--- config.mk ---
export PLATFORM = ihp-sg13g2
export DESIGN_NAME = irq_ctrl
export DESIGN_NICKNAME = d
export VERILOG_FILES = /design/src/rtl/irq_pkg.sv /design/src/rtl/irq_prio_enc.sv /design/src/rtl/irq_ctrl.sv
export SDC_FILE = /design/constraint.sdc
export NUM_CORES = 1
export LEC_CHECK = 0
export ABC_CLOCK_PERIOD_IN_PS = 1000
export BUFFER_PORTS_ARGS = -buffer_cell sg13g2_buf_2
export CAP_MARGIN = 20
export CORE_ASPECT_RATIO = 0.7
export CORE_MARGIN = 20
export CORE_UTILIZATION = 28
export CTS_BUF_LIST = sg13g2_buf_2 sg13g2_buf_4 sg13g2_buf_8
export DETAILED_ROUTE_END_ITERATION = 10
export MAX_ROUTING_LAYER = Metal4
export PLACE_DENSITY = 0.52
export SYNTH_ARGS = -nofsm -noshare
export SYNTH_HDL_FRONTEND = slang
export SYNTH_SLANG_ARGS = --single-unit
--- constraint.sdc ---
create_clock -name clk -period 1 [get_ports clk]
set_input_delay 0.1 -clock clk [delete_from_list [all_inputs] [get_ports clk]]
set_output_delay 0.1 -clock clk [all_outputs]
set_load 0.02 [all_outputs]
--- src/rtl/irq_pkg.sv ---
// rtl/irq_pkg.sv - shared types and defaults for the interrupt controller
package irq_pkg;

   localparam int NUM_SRC_DEFAULT = 8;

   typedef enum logic [1:0] {
      ST_IDLE    = 2'd0,
      ST_REQ     = 2'd1,
      ST_SERVICE = 2'd2
   } irq_state_e;

endpackage

--- src/rtl/irq_prio_enc.sv ---
// rtl/irq_prio_enc.sv - combinational lowest-index-wins priority encoder
module irq_prio_enc #(
   parameter int N    = 8,
   parameter int ID_W = (N > 1) ? $clog2(N) : 1
) (
   input  logic [N-1:0]    req,
   output logic [ID_W-1:0] id,
   output logic            valid
);

   // scan from the top down so the lowest set index is the last to overwrite id
   always_comb begin
      id    = '0;
      valid = 1'b0;
      for (int i = N - 1; i >= 0; i--) begin
         if (req[i]) begin
            id    = ID_W'(i);
            valid = 1'b1;
         end
      end
   end

endmodule

--- src/rtl/irq_ctrl.sv ---
// rtl/irq_ctrl.sv - pending/mask latch and one-at-a-time CPU interrupt handshake
module irq_ctrl
   import irq_pkg::*;
#(
   parameter int NUM_SRC = NUM_SRC_DEFAULT,
   parameter int ID_W    = (NUM_SRC > 1) ? $clog2(NUM_SRC) : 1
) (
   input  logic               clk,
   input  logic               rst,
   input  logic [NUM_SRC-1:0] src_irq,
   input  logic               mask_we,
   input  logic [NUM_SRC-1:0] mask_wdata,
   output logic [NUM_SRC-1:0] mask_q,
   output logic [NUM_SRC-1:0] pending_q,
   output logic               cpu_irq,
   output logic [ID_W-1:0]    cpu_irq_id,
   input  logic               cpu_ack,
   input  logic               cpu_eoi
);

   irq_state_e         state;
   logic [NUM_SRC-1:0] candidate;
   logic [NUM_SRC-1:0] ack_clr;
   logic [ID_W-1:0]    win_id;
   logic               win_valid;
   logic               ack_take;

   assign candidate = pending_q & mask_q;
   assign ack_take  = (state == ST_REQ) && cpu_ack;

   irq_prio_enc #(
      .N    (NUM_SRC),
      .ID_W (ID_W)
   ) u_prio_enc (
      .req   (candidate),
      .id    (win_id),
      .valid (win_valid)
   );

   // one-hot clear of the pending bit belonging to the acknowledged request
   always_comb begin
      ack_clr = '0;
      if (ack_take) begin
         ack_clr[cpu_irq_id] = 1'b1;
      end
   end

   // enable mask register, written whole on each strobe
   always_ff @(posedge clk or posedge rst) begin
      if (rst) begin
         mask_q <= '0;
      end else if (mask_we) begin
         mask_q <= mask_wdata;
      end
   end

   // pending latch: a new pulse beats an ack clear landing in the same cycle
   always_ff @(posedge clk or posedge rst) begin
      if (rst) begin
         pending_q <= '0;
      end else begin
         pending_q <= (pending_q & ~ack_clr) | src_irq;
      end
   end

   // request/ack/eoi handshake with registered cpu_irq and cpu_irq_id
   always_ff @(posedge clk or posedge rst) begin
      if (rst) begin
         state      <= ST_IDLE;
         cpu_irq    <= 1'b0;
         cpu_irq_id <= '0;
      end else begin
         case (state)
            ST_IDLE: begin
               if (win_valid) begin
                  cpu_irq_id <= win_id;
                  cpu_irq    <= 1'b1;
                  state      <= ST_REQ;
               end
            end
            ST_REQ: begin
               // ack is checked first so it wins over a same-cycle mask-off
               if (cpu_ack) begin
                  cpu_irq <= 1'b0;
                  state   <= ST_SERVICE;
               end else if (!mask_q[cpu_irq_id]) begin
                  cpu_irq <= 1'b0;
                  state   <= ST_IDLE;
               end
            end
            ST_SERVICE: begin
               cpu_irq <= 1'b0;
               if (cpu_eoi) begin
                  state <= ST_IDLE;
               end
            end
            default: begin
               cpu_irq <= 1'b0;
               state   <= ST_IDLE;
            end
         endcase
      end
   end

endmodule

* After elaboration in Yosys (flattened, before gate mapping) *
Index checks and enable logic that the tools add are counted.

word-level totals
  register bits after elaboration = 22
  output and inout bits = 20

cells by class
  $lt $le $gt $ge = 2
  eq/ne operators = 5
  multiplexer cells = 30
  bitwise logic cells = 4
  reduce and logical (&&, ||, !) cells = 6

operators with widths
  operator                                                                              number
  3-bit 2-to-1 mux                                                                      8
  8-bit AND                                                                             2
  1-bit 2-to-1 mux                                                                      13
  2-bit 2-to-1 mux                                                                      4
  8-bit 2-to-1 mux                                                                      1
  8-bit inverter                                                                        1
  8-bit bitwise OR                                                                      1
  2-bit case mux with 3 select lines                                                    1
  3-bit by 4-bit < comparator with 1-bit output (second input constant)                 1
  2-bit AND reduction                                                                   2
  1-bit binary-select mux with 3-bit select                                             1
  1-bit demux with 3-bit select                                                         1
  3-bit by 1-bit greater-or-equal comparator with 1-bit output (second input constant)  1
  3-bit != test (second input constant)                                                 1
  3-bit AND reduction                                                                   1
  2-bit by 1-bit equality test with 1-bit output (second input constant)                1
  2-bit equality test (second input constant)                                           1
  1-bit logical AND                                                                     2
  2-bit zero test                                                                       1
  2-bit by 1-bit != test with 1-bit output (second input constant)                      1
  2-bit != test (second input constant)                                                 1
  1-bit case mux with 2 select lines                                                    1

* Longest topological paths before layout *
Gate-level depths: netlist of the first run.

  word-level depth = 11
  mapped depth = 6

* Hierarchy *
Synthesis of the first run repeated with hierarchy kept, for this count alone.

unflattened totals
  cells, all modules = 108
  area total of the unflattened synthesis = 2028.5 µm²

modules (own cells, without submodules)
  module        instances  cells an instance  area an instance (µm²)  sequential area each (µm²)
  irq_ctrl      1          92                 1874.3                  1077.8
  irq_prio_enc  1          16                 154.2                   0.0

* Least setup slack after synthesis of the first run *
OpenSTA, ideal clock, no wires.

  path kind = register to register
  start = register cpu_irq_id[1]
  end = register cpu_irq
  arrival time = 0.828 ns
  data required time = 0.870 ns
  path slack = 0.042 ns
  stages on the path, launching flop included = 7
  buffers on the path = 1
  path through = dfrbpq_1 > buf_16 > inv_8 > o21ai_1 > nand3_1 > a221oi_1 > a22oi_1

between the ends
  longest elaborated chain between the ends = 4

RTL lines
  element                                    RTL line        source
  start, declared                            irq_ctrl.sv:16  output logic [ID_W-1:0] cpu_irq_id,
  start signal, assigned                     irq_ctrl.sv:76  cpu_irq_id <= win_id;
  1-bit binary-select mux with 3-bit select  irq_ctrl.sv:86  end else if (!mask_q[cpu_irq_id]) begin
  1-bit 2-to-1 mux (implied by the code)     irq_ctrl.sv:86
  3-bit != test (no source line)             n/a
  2-bit AND reduction (no source line)       n/a
  end signal, assigned                       irq_ctrl.sv:84  cpu_irq <= 1'b0;
  end signal, assigned                       irq_ctrl.sv:87  cpu_irq <= 1'b0;
  end signal, assigned                       irq_ctrl.sv:92  cpu_irq <= 1'b0;
  end, declared                              irq_ctrl.sv:15  output logic cpu_irq,

No other way between the ends. The select of a mux whose other input is x is not followed.
A chain may end at the register's enable or synchronous reset.

* Final worst setup path of the first run *
  start = register pending_q[3]
  end = register cpu_irq_id[0]

between the ends
  longest elaborated chain between the ends = 6
  elaborated cells on any way between the ends = 10

RTL lines
  element                               RTL line            source
  start, declared                       irq_ctrl.sv:14      output logic [NUM_SRC-1:0] pending_q,
  start signal, assigned                irq_ctrl.sv:62      pending_q <= (pending_q & ~ack_clr) | src_irq;
  8-bit AND *                           irq_ctrl.sv:28      assign candidate = pending_q & mask_q;
  1-bit 2-to-1 mux (4 in a row)         irq_prio_enc.sv:16  if (req[i]) begin
  2-bit AND reduction (no source line)  n/a

Mark *: on every way between the ends. The rest lies on a longest branch, timed or not.

==> summary.md, run 1 <==
| Metric | Value |
|---|---|
| Outcome | `finished clean` |
| 1st-iter DRT viols | `76` |
| Initial antenna violation count | `0` |
| Worst Clk Skew | `2.97 ps` |
| Routed wl Metal3 | `2610 um` |
| Leakage | `254 nW` |
| DR DRC count | `0` |
| Worst-path maximum fanout | `4` |
| Die Wd | `141 um` |
| Antenna Cells | `0` |
| Synth Net Count | `128` |
| Post-synthesis simple-gate area fraction | `18.1%` |
| Post-synthesis cell count | `107` |
| Area delta synth->final | `27.7%` |
| Height of the chip | `111 um` |
| Fmax | `1.08 GHz` |
| Crit path DAT | `1010 ps` |
| Total I/O pin count | `41` |
| WL Metal2 | `2110 um` |
| Worst Slack Setup Final | `72.3 ps` |
| XOR/XNOR Fraction of Synth Area | `0%` |
| Hold Startpoint | `cpu_eoi` |
| Mapped Area | `1990 sq um` |
| Dominant delay contributor by cell family on the critical path | `compound AO/OA/AOI/OAI gates` |
| Tightest Hold Check Type | `primary input to flip-flop` |
| CTS tree | `built` |
| Placed Area | `2440 sq um` |
| Core footprint | `6450 sq um` |
| Minimum clock period | `928 ps` |
| FF-to-FF path depth | `4` |
| WHS Path Cells | `2` |
| Worst-Margin Slew | `233 ps` |
| Nature of the critical path endpoint | `flip-flop` |
| Final critical-path share of the clock period | `92.8%` |
| Setup TNS | `0 ps` |
| Reg area | `1090 sq um` |
| CTS Hold Bufs | `0` |
| Fin area | `2550 sq um` |
| Vias per std cell | `5.64` |
| CTS Buffer Depth | `2` |
| Slew margin rel. | `90.7%` |
| Syn avg cell area | `18.6 sq um` |
| Mux cell area share after synthesis | `8.19%` |
| Largest family of logic cells by synthesized area | `simple AND/OR/NAND/NOR gates` |
| Final Hold Fails | `0` |
| Gr usage total | `6.03%` |
| Total gr overflow | `0` |
| CTS clk-pin slew, worst paths | `50 ps` |
| Power Dens Cells | `1090 nW/um^2` |
| Crit path cell chain | `a22oi_1, nand2_1, o21ai_1, mux2_1` |
| Dpl ws | `27.6 ps` |
| IO Port Bufs | `40` |
| # setup viols final | `0` |
| Buf+Inv Stages, Crit Path | `0` |
| Final Wtd Congestion | `0.670` |
| Max-fanout violation count | `0` |
| Die area | `15600 sq um` |
| Largest net degree at the start of global routing | `9` |
| Synth unique cells | `22` |
| Worst endpoint required time | `1080 ps` |
| WS Path Type | `flip-flop to flip-flop` |
| Post-synthesis compound-gate area fraction | `13.8%` |
| Post-synthesis sequential area ratio | `54.1%` |
| Share of layout cells above drive strength 1 | `32.2%` |
| Synthesized flop and latch total | `22` |
| Max Cap Viol | `0` |
| Final cell count without fillers | `174` |
| Number of global-route vias before repair | `1090` |
| Reg2Reg Setup Slack | `70 ps` |
| Routed WL | `4760 um` |
| Max incr delay on CP | `200 ps` |
| CP startpoint kind | `flip-flop` |
| Filler Cell Count | `427` |
| NumNets Final | `195` |
| Initial Util | `30.9%` |
| # H-tree levels | `2` |
| TritonCTS Sinks | `22` |
| Metal4 wire len | `36 um` |
| Worst ir drop on vdd | `6.86 mV` |
| Hpwl dp | `4010 um` |
| Slowest CP cell | `dfrbpq_2` |
| Wire per inst | `27.3 um` |
| Via count | `981` |
| 1st-pass router iterations | `4` |
| N_taps | `0` |
| CTS buffer count | `5` |
| FF-to-FF End | `cpu_irq_id[0]` |
| First-pass GRT wire length | `7230 um` |
| Max-slew violation count | `0` |
| Num rows | `17` |
| YS warnings | `1` |
| Endpoint, Worst Hold | `state[1]` |
| Final antenna-violating net count | `0` |
| Worst-Skew Late Latency | `190 ps` |
| Area of the multi-input gates | `800 sq um` |
| Fin util | `39.5%` |
| Placed insts | `166` |
| Reg2reg start | `pending_q[3]` |
| Root buffer cell | `buf_4` |
## sequential cells by signal, indices dropped and copies added (netlist names)
register / count
cpu_irq: 1
state: 2
pending_q: 8
mask_q: 8
cpu_irq_id: 3
## how the worst max path moves through the flow
stage,from,endpoint,cells after the start
2_1_floorplan,cpu_irq_id[1],cpu_irq,6
3_3_place_gp,cpu_irq_id[1],cpu_irq,5
3_5_place_dp,cpu_irq_id[1],cpu_irq,5
4_1_cts,cpu_irq_id[1],cpu_irq,5
5_1_grt,state[1],pending_q[6],5
6_report,pending_q[3],cpu_irq_id[0],4
## cell usage in the layout, fill, tap and decap left out
| cell | instances |
|---|---|
| nand3_1 | 6 |
| nor2b_1 | 3 |
| nand4_1 | 1 |
| inv_1 | 5 |
| a221oi_1 | 1 |
| and2_1 | 3 |
| o21ai_1 | 7 |
| buf_4 | 5 |
| nand2b_1 | 3 |
| nand2_1 | 18 |
| nor2_1 | 5 |
| buf_1 | 20 |
| a21oi_1 | 1 |
| inv_2 | 1 |
| nor2b_2 | 2 |
| mux2_1 | 9 |
| a21o_1 | 8 |
| nor3_1 | 1 |
| nand3b_1 | 1 |
| a22oi_1 | 8 |
| buf_2 | 43 |
| inv_8 | 1 |
| dfrbpq_1 | 18 |
| dfrbpq_2 | 4 |
## kinds of logic after synthesis
kind of cell,count (synthesis)
muxes,9
and+or+nand+nor,43
AOI/OAI and AO/OA,25
buffers and inverters,8
DFF,22
## power breakdown
part	internal, mW	switching [mW]
logic	0.396	0.470
clock network	0.190	0.201
registers	1.40	0.119
## synth_stat cells, drive strengths merged
| library cell | instances | area, sq um |
|---|---|---|
| dfrbpq | 22 | 1080 |
| nand2 | 18 | 131 |
| mux2 | 9 | 163 |
| a21o | 8 | 102 |
| a22oi | 8 | 86.8 |
| o21ai | 7 | 63.5 |
| nand3 | 6 | 54.4 |
| inv | 5 | 39.9 |
| nor2 | 5 | 36.3 |
| nor2b | 5 | 52.6 |
| and2 | 3 | 27.2 |
| buf | 3 | 76.2 |
| nand2b | 3 | 27.2 |
| a21oi | 1 | 9.07 |
| a221oi | 1 | 14.5 |
| nand3b | 1 | 12.7 |
| nand4 | 1 | 10.9 |
| nor3 | 1 | 9.07 |
## through the flow
step	hold WS (ps)	total power, mW
finish	54.3	2.77
global route	50.3	2.92
CTS	52.4	2.77
detailed placement	251	2.37
global placement	244	2.36
floorplan	181	2.12
## cell type report
cell class | count | area share, %
flip-flops and latches | 22 | 42.6
clock buffers | 5 | 2.85
clock inverters | 2 | 0.428
inverters | 5 | 1.64
multi-input cells | 77 | 31.4
repair buffers | 63 | 21.0
## routing by layer
layer / vias to the layer above / share of wire (%) / GRT usage, %
Metal3: 8 / 55 / 8.56
Metal1: 527 / - / -
Metal4: 0 / 0.76 / 0
Metal5: - / 0 / -
Metal2: 446 / 44 / 8.72
## timing repair
action / 4_1_cts / 5_1_grt
setup endpoints to repair: 0 / 3
setup buffers: 0 / 1
gates resized for setup: 0 / 7
(Power assumes the default switching activity.)
==> run 2, diff against run 1 <==
--- a/config.mk
+++ b/config.mk
@@ -8,13 +8,12 @@
 export ABC_CLOCK_PERIOD_IN_PS = 1000
 export BUFFER_PORTS_ARGS = -buffer_cell sg13g2_buf_2
 export CAP_MARGIN = 20
-export CORE_ASPECT_RATIO = 0.7
-export CORE_MARGIN = 20
-export CORE_UTILIZATION = 28
+export CORE_AREA = 20 20 83 86
 export CTS_BUF_LIST = sg13g2_buf_2 sg13g2_buf_4 sg13g2_buf_8
 export DETAILED_ROUTE_END_ITERATION = 10
+export DIE_AREA = 0 0 103 106
 export MAX_ROUTING_LAYER = Metal4
-export PLACE_DENSITY = 0.52
+export PLACE_DENSITY = 0.84
 export SYNTH_ARGS = -nofsm -noshare
 export SYNTH_HDL_FRONTEND = slang
 export SYNTH_SLANG_ARGS = --single-unit
==> summary.md, run 2 (synthesized netlist as in run 1, its figures left out) <==
| Metric | Value |
|---|---|
| Outcome | `finished clean` |
| Total gr overflow | `0` |
| Leakage | `94.8 nW` |
| Fmax | `1.08 GHz` |
| Internal power | `1.87 mW` |
| Reg area | `1080 sq um` |
| Reg2reg start | `mask_q[5]` |
| Via count | `961` |
| Number of global-route vias before repair | `1003` |
| Max-slew violation count | `0` |
| WS Path Type | `flip-flop to flip-flop` |
| Area delta synth->final | `24.2%` |
| Worst endpoint required time | `1090 ps` |
| Placed Area | `2400 sq um` |
| TritonCTS Sinks | `22` |
| Routed WL | `4440 um` |
| IO Port Bufs | `40` |
| Switching share of power | `29.0%` |
| Commonest non-fill, non-tap cell in the layout | `buf_2` |
| Gr usage total | `8.32%` |
| NumNets Final | `190` |
| CTS buffer count | `5` |
| Initial antenna violation count | `0` |
| Commonest non-fill, non-tap cells in the layout | `buf_2 (48), dfrbpq_1 (20), nand2_1 (18)` |
| Minimum clock period | `930 ps` |
| Max Cap Viol | `0` |
| Hpwl dp | `3690 um` |
| Final Wtd Congestion | `0.660` |
| Antenna Cells | `0` |
| First-pass GRT wire length | `6750 um` |
| Crit path DAT | `1020 ps` |
| Net Switching | `0.765 mW` |
| Worst Clk Skew | `1.95 ps` |
| Tightest Hold Check Type | `primary input to flip-flop` |
| Vias per std cell | `5.69` |
| Core footprint | `3770 sq um` |
| Fin area | `2480 sq um` |
| WHS | `46.2 ps` |
| Initial Util | `52.8%` |
| Nature of the critical path endpoint | `flip-flop` |
| FF-to-FF path depth | `5` |
| Flop pwr share | `57.4%` |
| Wire per inst | `26.3 um` |
| Largest registers | `mask_q: 8 flops, pending_q: 8 flops, cpu_irq_id: 3 flops` |
| Final antenna-violating net count | `0` |
| N_taps | `0` |
| Largest net degree at the start of global routing | `9` |
| Area of the multi-input gates | `800 sq um` |
| Filler Cell Count | `196` |
| Power Dens Cells | `1060 nW/um^2` |
| Endpoint, Worst Hold | `pending_q[3]` |
| Total power | `2.64 mW` |
| CTS Buffer Depth | `2` |
| Worst-Margin Slew | `213 ps` |
| Root buffer cell | `buf_2` |
| CTS clk-pin slew, worst paths | `70 ps` |
| FF-to-FF End | `cpu_irq_id[0]` |
| WHS Path Cells | `2` |
| Power share of the clock group | `11.2%` |
| RSZ-0062 raised after global routing | `yes` |
| CTS Hold Bufs | `0` |
| Final Hold Fails | `0` |
| Die area | `10900 sq um` |
| Total I/O pin count | `41` |
| Die Wd | `103 um` |
| Num rows | `16` |
| CTS tree | `built` |
| Final cell count without fillers | `169` |
| # H-tree levels | `2` |
| Worst ir drop on vdd | `10.9 mV` |
| Max-fanout violation count | `0` |
| Hold Startpoint | `src_irq[3]` |
| Setup TNS | `0 ps` |
| Routed wl Metal3 | `1800 um` |
| Height of the chip | `106 um` |
| # setup viols final | `0` |
| CP startpoint kind | `flip-flop` |
| Reg2Reg Setup Slack | `70 ps` |
| Slew margin rel. | `91.5%` |
| DR DRC count | `0` |
| Comb pwr share | `31.5%` |
| Share of layout cells above drive strength 1 | `31.4%` |
| Metal4 wire len | `131 um` |
| Final critical-path share of the clock period | `93.0%` |
| WL Metal2 | `2510 um` |
| Worst-Skew Late Latency | `200 ps` |
| Worst-path maximum fanout | `4` |
| 1st-iter DRT viols | `105` |
| Placed insts | `160` |
| 1st-pass router iterations | `4` |
-- run 2: changes by cell type in the layout (fill, tap and decap cells not counted), sizes merged --
| cell | before | now |
|---|---|---|
| buf | 68 | 63 |
-- run 2: worst max path at each step --
stage / end / depth (start not counted) / from / slack, ps
6_report: cpu_irq_id[0] / 5 / mask_q[5] / 70
5_1_grt: pending_q[3] / 4 / state[0] / -30
4_1_cts: cpu_irq / 5 / cpu_irq_id[1] / 20
3_5_place_dp: cpu_irq / 5 / cpu_irq_id[1] / 40
3_3_place_gp: cpu_irq / 5 / cpu_irq_id[1] / 90
2_1_floorplan: cpu_irq / 6 / cpu_irq_id[1] / 40
-- run 2: cell type report --
cell class | instances | share of cell area [%]
flip-flops and latches | 22 | 43.7
multi-input cells | 77 | 32.3
repair buffers | 58 | 20.1
clock buffers | 5 | 1.83
inverters | 5 | 1.61
clock inverters | 2 | 0.440
-- run 2: critical path: stages, from the launching register on --
cell and delay [ps]:
dfrbpq_1 220, nand2_1 70, and2_1 110, nand2_1 90, o21ai_1 150, mux2_1 190
-- run 2: routing by layer --
metal	track usage, %	share of wire, %	vias to the layer above
Metal5	-	0	-
Metal4	0	2.9	0
Metal3	8.26	40	23
Metal2	16.7	57	426
Metal1	-	-	512
-- run 2: per-stage QoR --
| step | util [%] | setup slack, ps |
|---|---|---|
| 2_1_floorplan | - | 42.5 |
| 4_1_cts | 65.1 | 16.8 |
| 3_3_place_gp | 63.7 | 89.9 |
| 5_1_grt | 65.6 | -25.1 |
| 3_5_place_dp | 63.7 | 38.5 |
| 6_report | 65.6 | 70.3 |
-- run 2: what timing repair did --
action,in CTS,in global routing
setup endpoints to repair,0,5
setup buffers,0,2
resized for setup,0,2
-- run 2: power by group through the flow --
stage	registers, mW	clock network, mW	logic (mW)
after floorplan	1.58	0	0.548
after global placement	1.51	0	0.798
after detailed placement	1.53	0	0.822
after CTS	1.51	0.296	0.824
after global routing	1.53	0.328	0.918
final	1.51	0.294	0.829
==> run 3, diff against run 2 <==
--- a/config.mk
+++ b/config.mk
@@ -5,15 +5,16 @@
 export SDC_FILE = /design/constraint.sdc
 export NUM_CORES = 1
 export LEC_CHECK = 0
+export ABC_AREA = 1
 export ABC_CLOCK_PERIOD_IN_PS = 1000
 export BUFFER_PORTS_ARGS = -buffer_cell sg13g2_buf_2
 export CAP_MARGIN = 20
-export CORE_AREA = 20 20 83 86
+export CORE_MARGIN = 20
+export CORE_UTILIZATION = 52
 export CTS_BUF_LIST = sg13g2_buf_2 sg13g2_buf_4 sg13g2_buf_8
 export DETAILED_ROUTE_END_ITERATION = 10
-export DIE_AREA = 0 0 103 106
 export MAX_ROUTING_LAYER = Metal4
-export PLACE_DENSITY = 0.84
+export PLACE_DENSITY = 0.85
 export SYNTH_ARGS = -nofsm -noshare
 export SYNTH_HDL_FRONTEND = slang
 export SYNTH_SLANG_ARGS = --single-unit
==> summary.md, run 3 <==
| Metric | Value |
|---|---|
| Outcome | `finished clean` |
| Share of the synthesized area in the top cell type | `52.5%` |
| IO Port Bufs | `40` |
| Wire per inst | `25.4 um` |
| Setup TNS | `0 ps` |
| Antenna Cells | `0` |
| Crit-path most repeated cell | `nand2_1` |
| RSZ-0062 raised after global routing | `yes` |
| Die area | `10600 sq um` |
| Worst endpoint required time | `1080 ps` |
| Hpwl dp | `3660 um` |
| Synth Net Count | `146` |
| CTS Hold Bufs | `0` |
| # setup viols final | `0` |
| Final critical-path share of the clock period | `94.2%` |
| Via count | `1035` |
| Share of layout cells above drive strength 1 | `38.1%` |
| DR DRC count | `0` |
| Minimum clock period | `942 ps` |
| Mux cell area share after synthesis | `7.07%` |
| Mapped Area | `2050 sq um` |
| Synth unique cells | `22` |
| NumNets Final | `197` |
| Power Dens Cells | `1040 nW/um^2` |
| Core footprint | `3540 sq um` |
| CTS Buffer Depth | `2` |
| Slew margin rel. | `91.5%` |
| Fmax | `1.06 GHz` |
| Syn avg cell area | `16.4 sq um` |
| WS Path Type | `flip-flop to flip-flop` |
| Commonest non-fill, non-tap cell in the layout | `buf_2` |
| Placed Area | `2420 sq um` |
| Worst-path maximum fanout | `6` |
| # H-tree levels | `2` |
| Final Hold Fails | `0` |
| Largest family of logic cells by synthesized area | `simple AND/OR/NAND/NOR gates` |
| Power share of the clock group | `11.3%` |
| Largest registers | `mask_q: 8 flops, pending_q: 8 flops, cpu_irq_id: 3 flops` |
| N_taps | `0` |
| Num rows | `15` |
| Number of global-route vias before repair | `1068` |
| CP startpoint kind | `flip-flop` |
| XOR/XNOR Fraction of Synth Area | `0%` |
| CTS clk-pin slew, worst paths | `70 ps` |
| Worst ir drop on vdd | `19.1 mV` |
| YS warnings | `1` |
| Final antenna-violating net count | `0` |
| Nature of the critical path endpoint | `flip-flop` |
| CTS buffer count | `5` |
| Vias per std cell | `5.88` |
| Post-synthesis compound-gate area fraction | `7.51%` |
| Largest net degree at the start of global routing | `9` |
| Synth area leader | `dfrbpq_1` |
| Internal power | `1.81 mW` |
| Buf+Inv Stages, Crit Path | `1` |
| Post-synthesis cell count | `125` |
| Crit path cell chain | `inv_2, nor2_2, nand3_1, nand2_1, nor2_1, nand2_1, nand2_2, nand2_1, nand2_1, nand2_1` |
| Height of the chip | `103 um` |
| Worst-Skew Late Latency | `200 ps` |
| Leakage | `78.0 nW` |
| Die Wd | `103 um` |
| Crit path DAT | `1030 ps` |
| Routed WL | `4480 um` |
| Post-synthesis sequential area ratio | `52.5%` |
| Flop pwr share | `58.6%` |
| Max Cap Viol | `0` |
| Net Switching | `0.793 mW` |
| TritonCTS Sinks | `22` |
| CTS tree | `built` |
| Root buffer cell | `buf_2` |
| Synthesized flop and latch total | `22` |
| Fin area | `2500 sq um` |
| Total I/O pin count | `41` |
| Most area-consuming cells after synthesis | `dfrbpq_1 (53%), nand2_1 (11%), mux2_1 (7.1%)` |
| 1st-pass router iterations | `4` |
| Total gr overflow | `0` |
| Post-synthesis simple-gate area fraction | `27.9%` |
| First-pass GRT wire length | `6970 um` |
| Tightest Hold Check Type | `primary input to flip-flop` |
| Most common cell in the netlist | `nand2_1` |
| Switching share of power | `30.5%` |
| Initial antenna violation count | `0` |
| Gr usage total | `8.53%` |
| Area delta synth->final | `21.7%` |
| Dominant delay contributor by cell family on the critical path | `simple AND/OR/NAND/NOR gates` |
| Commonest non-fill, non-tap cells in the layout | `buf_2 (47), nand2_1 (32), dfrbpq_1 (17)` |
| 1st-iter DRT viols | `121` |
| Max-fanout violation count | `0` |
| Final Wtd Congestion | `0.650` |
| Max-slew violation count | `0` |
| Max incr delay on CP | `230 ps` |
| Worst-Margin Slew | `214 ps` |
| Filler Cell Count | `182` |
| Post-synth top cells | `nand2_1 (32), dfrbpq_1 (22), o21ai_1 (12)` |
| Worst Clk Skew | `3.73 ps` |
| Top FF cell, synth | `dfrbpq_1` |
| Comb pwr share | `30.1%` |
| Initial Util | `58.0%` |
| Slowest CP cell | `dfrbpq_2` |
run 3: power by group through the flow:
stage | Sequential [mW] | Clock (mW) | Combinational [mW]
after floorplan | 1.57 | 0 | 0.481
after global placement | 1.52 | 0 | 0.755
after detailed placement | 1.53 | 0 | 0.772
after CTS | 1.51 | 0.293 | 0.776
after global routing | 1.55 | 0.327 | 0.858
final | 1.53 | 0.294 | 0.785
run 3: final timing paths:
path / from / to / slack [ps] / cells past startpoint
setup reg to reg: cpu_irq_id[2] / cpu_irq / 60 / 10
hold / removal: src_irq[1] / pending_q[1] / 50 / 2
setup / recovery: cpu_irq_id[2] / cpu_irq / 60 / 10
max in group asynchronous: rst / pending_q[3] / 520 / 3
hold reg to reg: cpu_irq / cpu_irq / 320 / 2
min in group asynchronous: rst / cpu_irq_id[1] / 280 / 2
run 3: stage by stage:
step                      utilization, %  total power [mW]  worst slack, ps  hold slack (ps)  instances
after CTS                           70.1              2.58             20.7             46.5        175
final                               70.6              2.60             57.9             52.4        176
after floorplan                        -              2.05              107              181        125
after global routing                70.6              2.73            -1.17             28.2        176
after detailed placement            68.5              2.30             44.8              258        168
after global placement              68.5              2.27             92.4              246        168
run 3: kinds of logic (layout without fill, tap and decap cells):
kind of cell,after synthesis,in the layout
flops,22,22
simple gates,67,67
buf+inv,12,63
mux,8,8
compound gates,16,16
run 3: routing by layer:
layer   vias up  wire length, um  global-route usage, %  part of all wire (%)
Metal1      526                -                      -                     -
Metal2      482             2350                   15.7                    53
Metal3       27             2000                   9.47                    45
Metal4        0              124                  0.136                   2.8
Metal5        -                0                      -                     0
run 3: area by class of cell:
| cell class | count | area, sq um | share of cell area (%) |
|---|---|---|---|
| Sequential cell | 22 | 1090 | 43.5 |
| Timing Repair Buffer | 47 | 417 | 16.7 |
| Inverter | 9 | 63.5 | 2.54 |
| Clock buffer | 5 | 45.4 | 1.82 |
| Multi-Input combinational cell | 91 | 873 | 35.0 |
| Clock inverter | 2 | 10.9 | 0.436 |
run 3: repair_timing:
action	CTS	global route
setup buffers	0	1
endpoints found under the setup margin	0	3
resized for setup	0	5
endpoints found under the hold margin	0	0
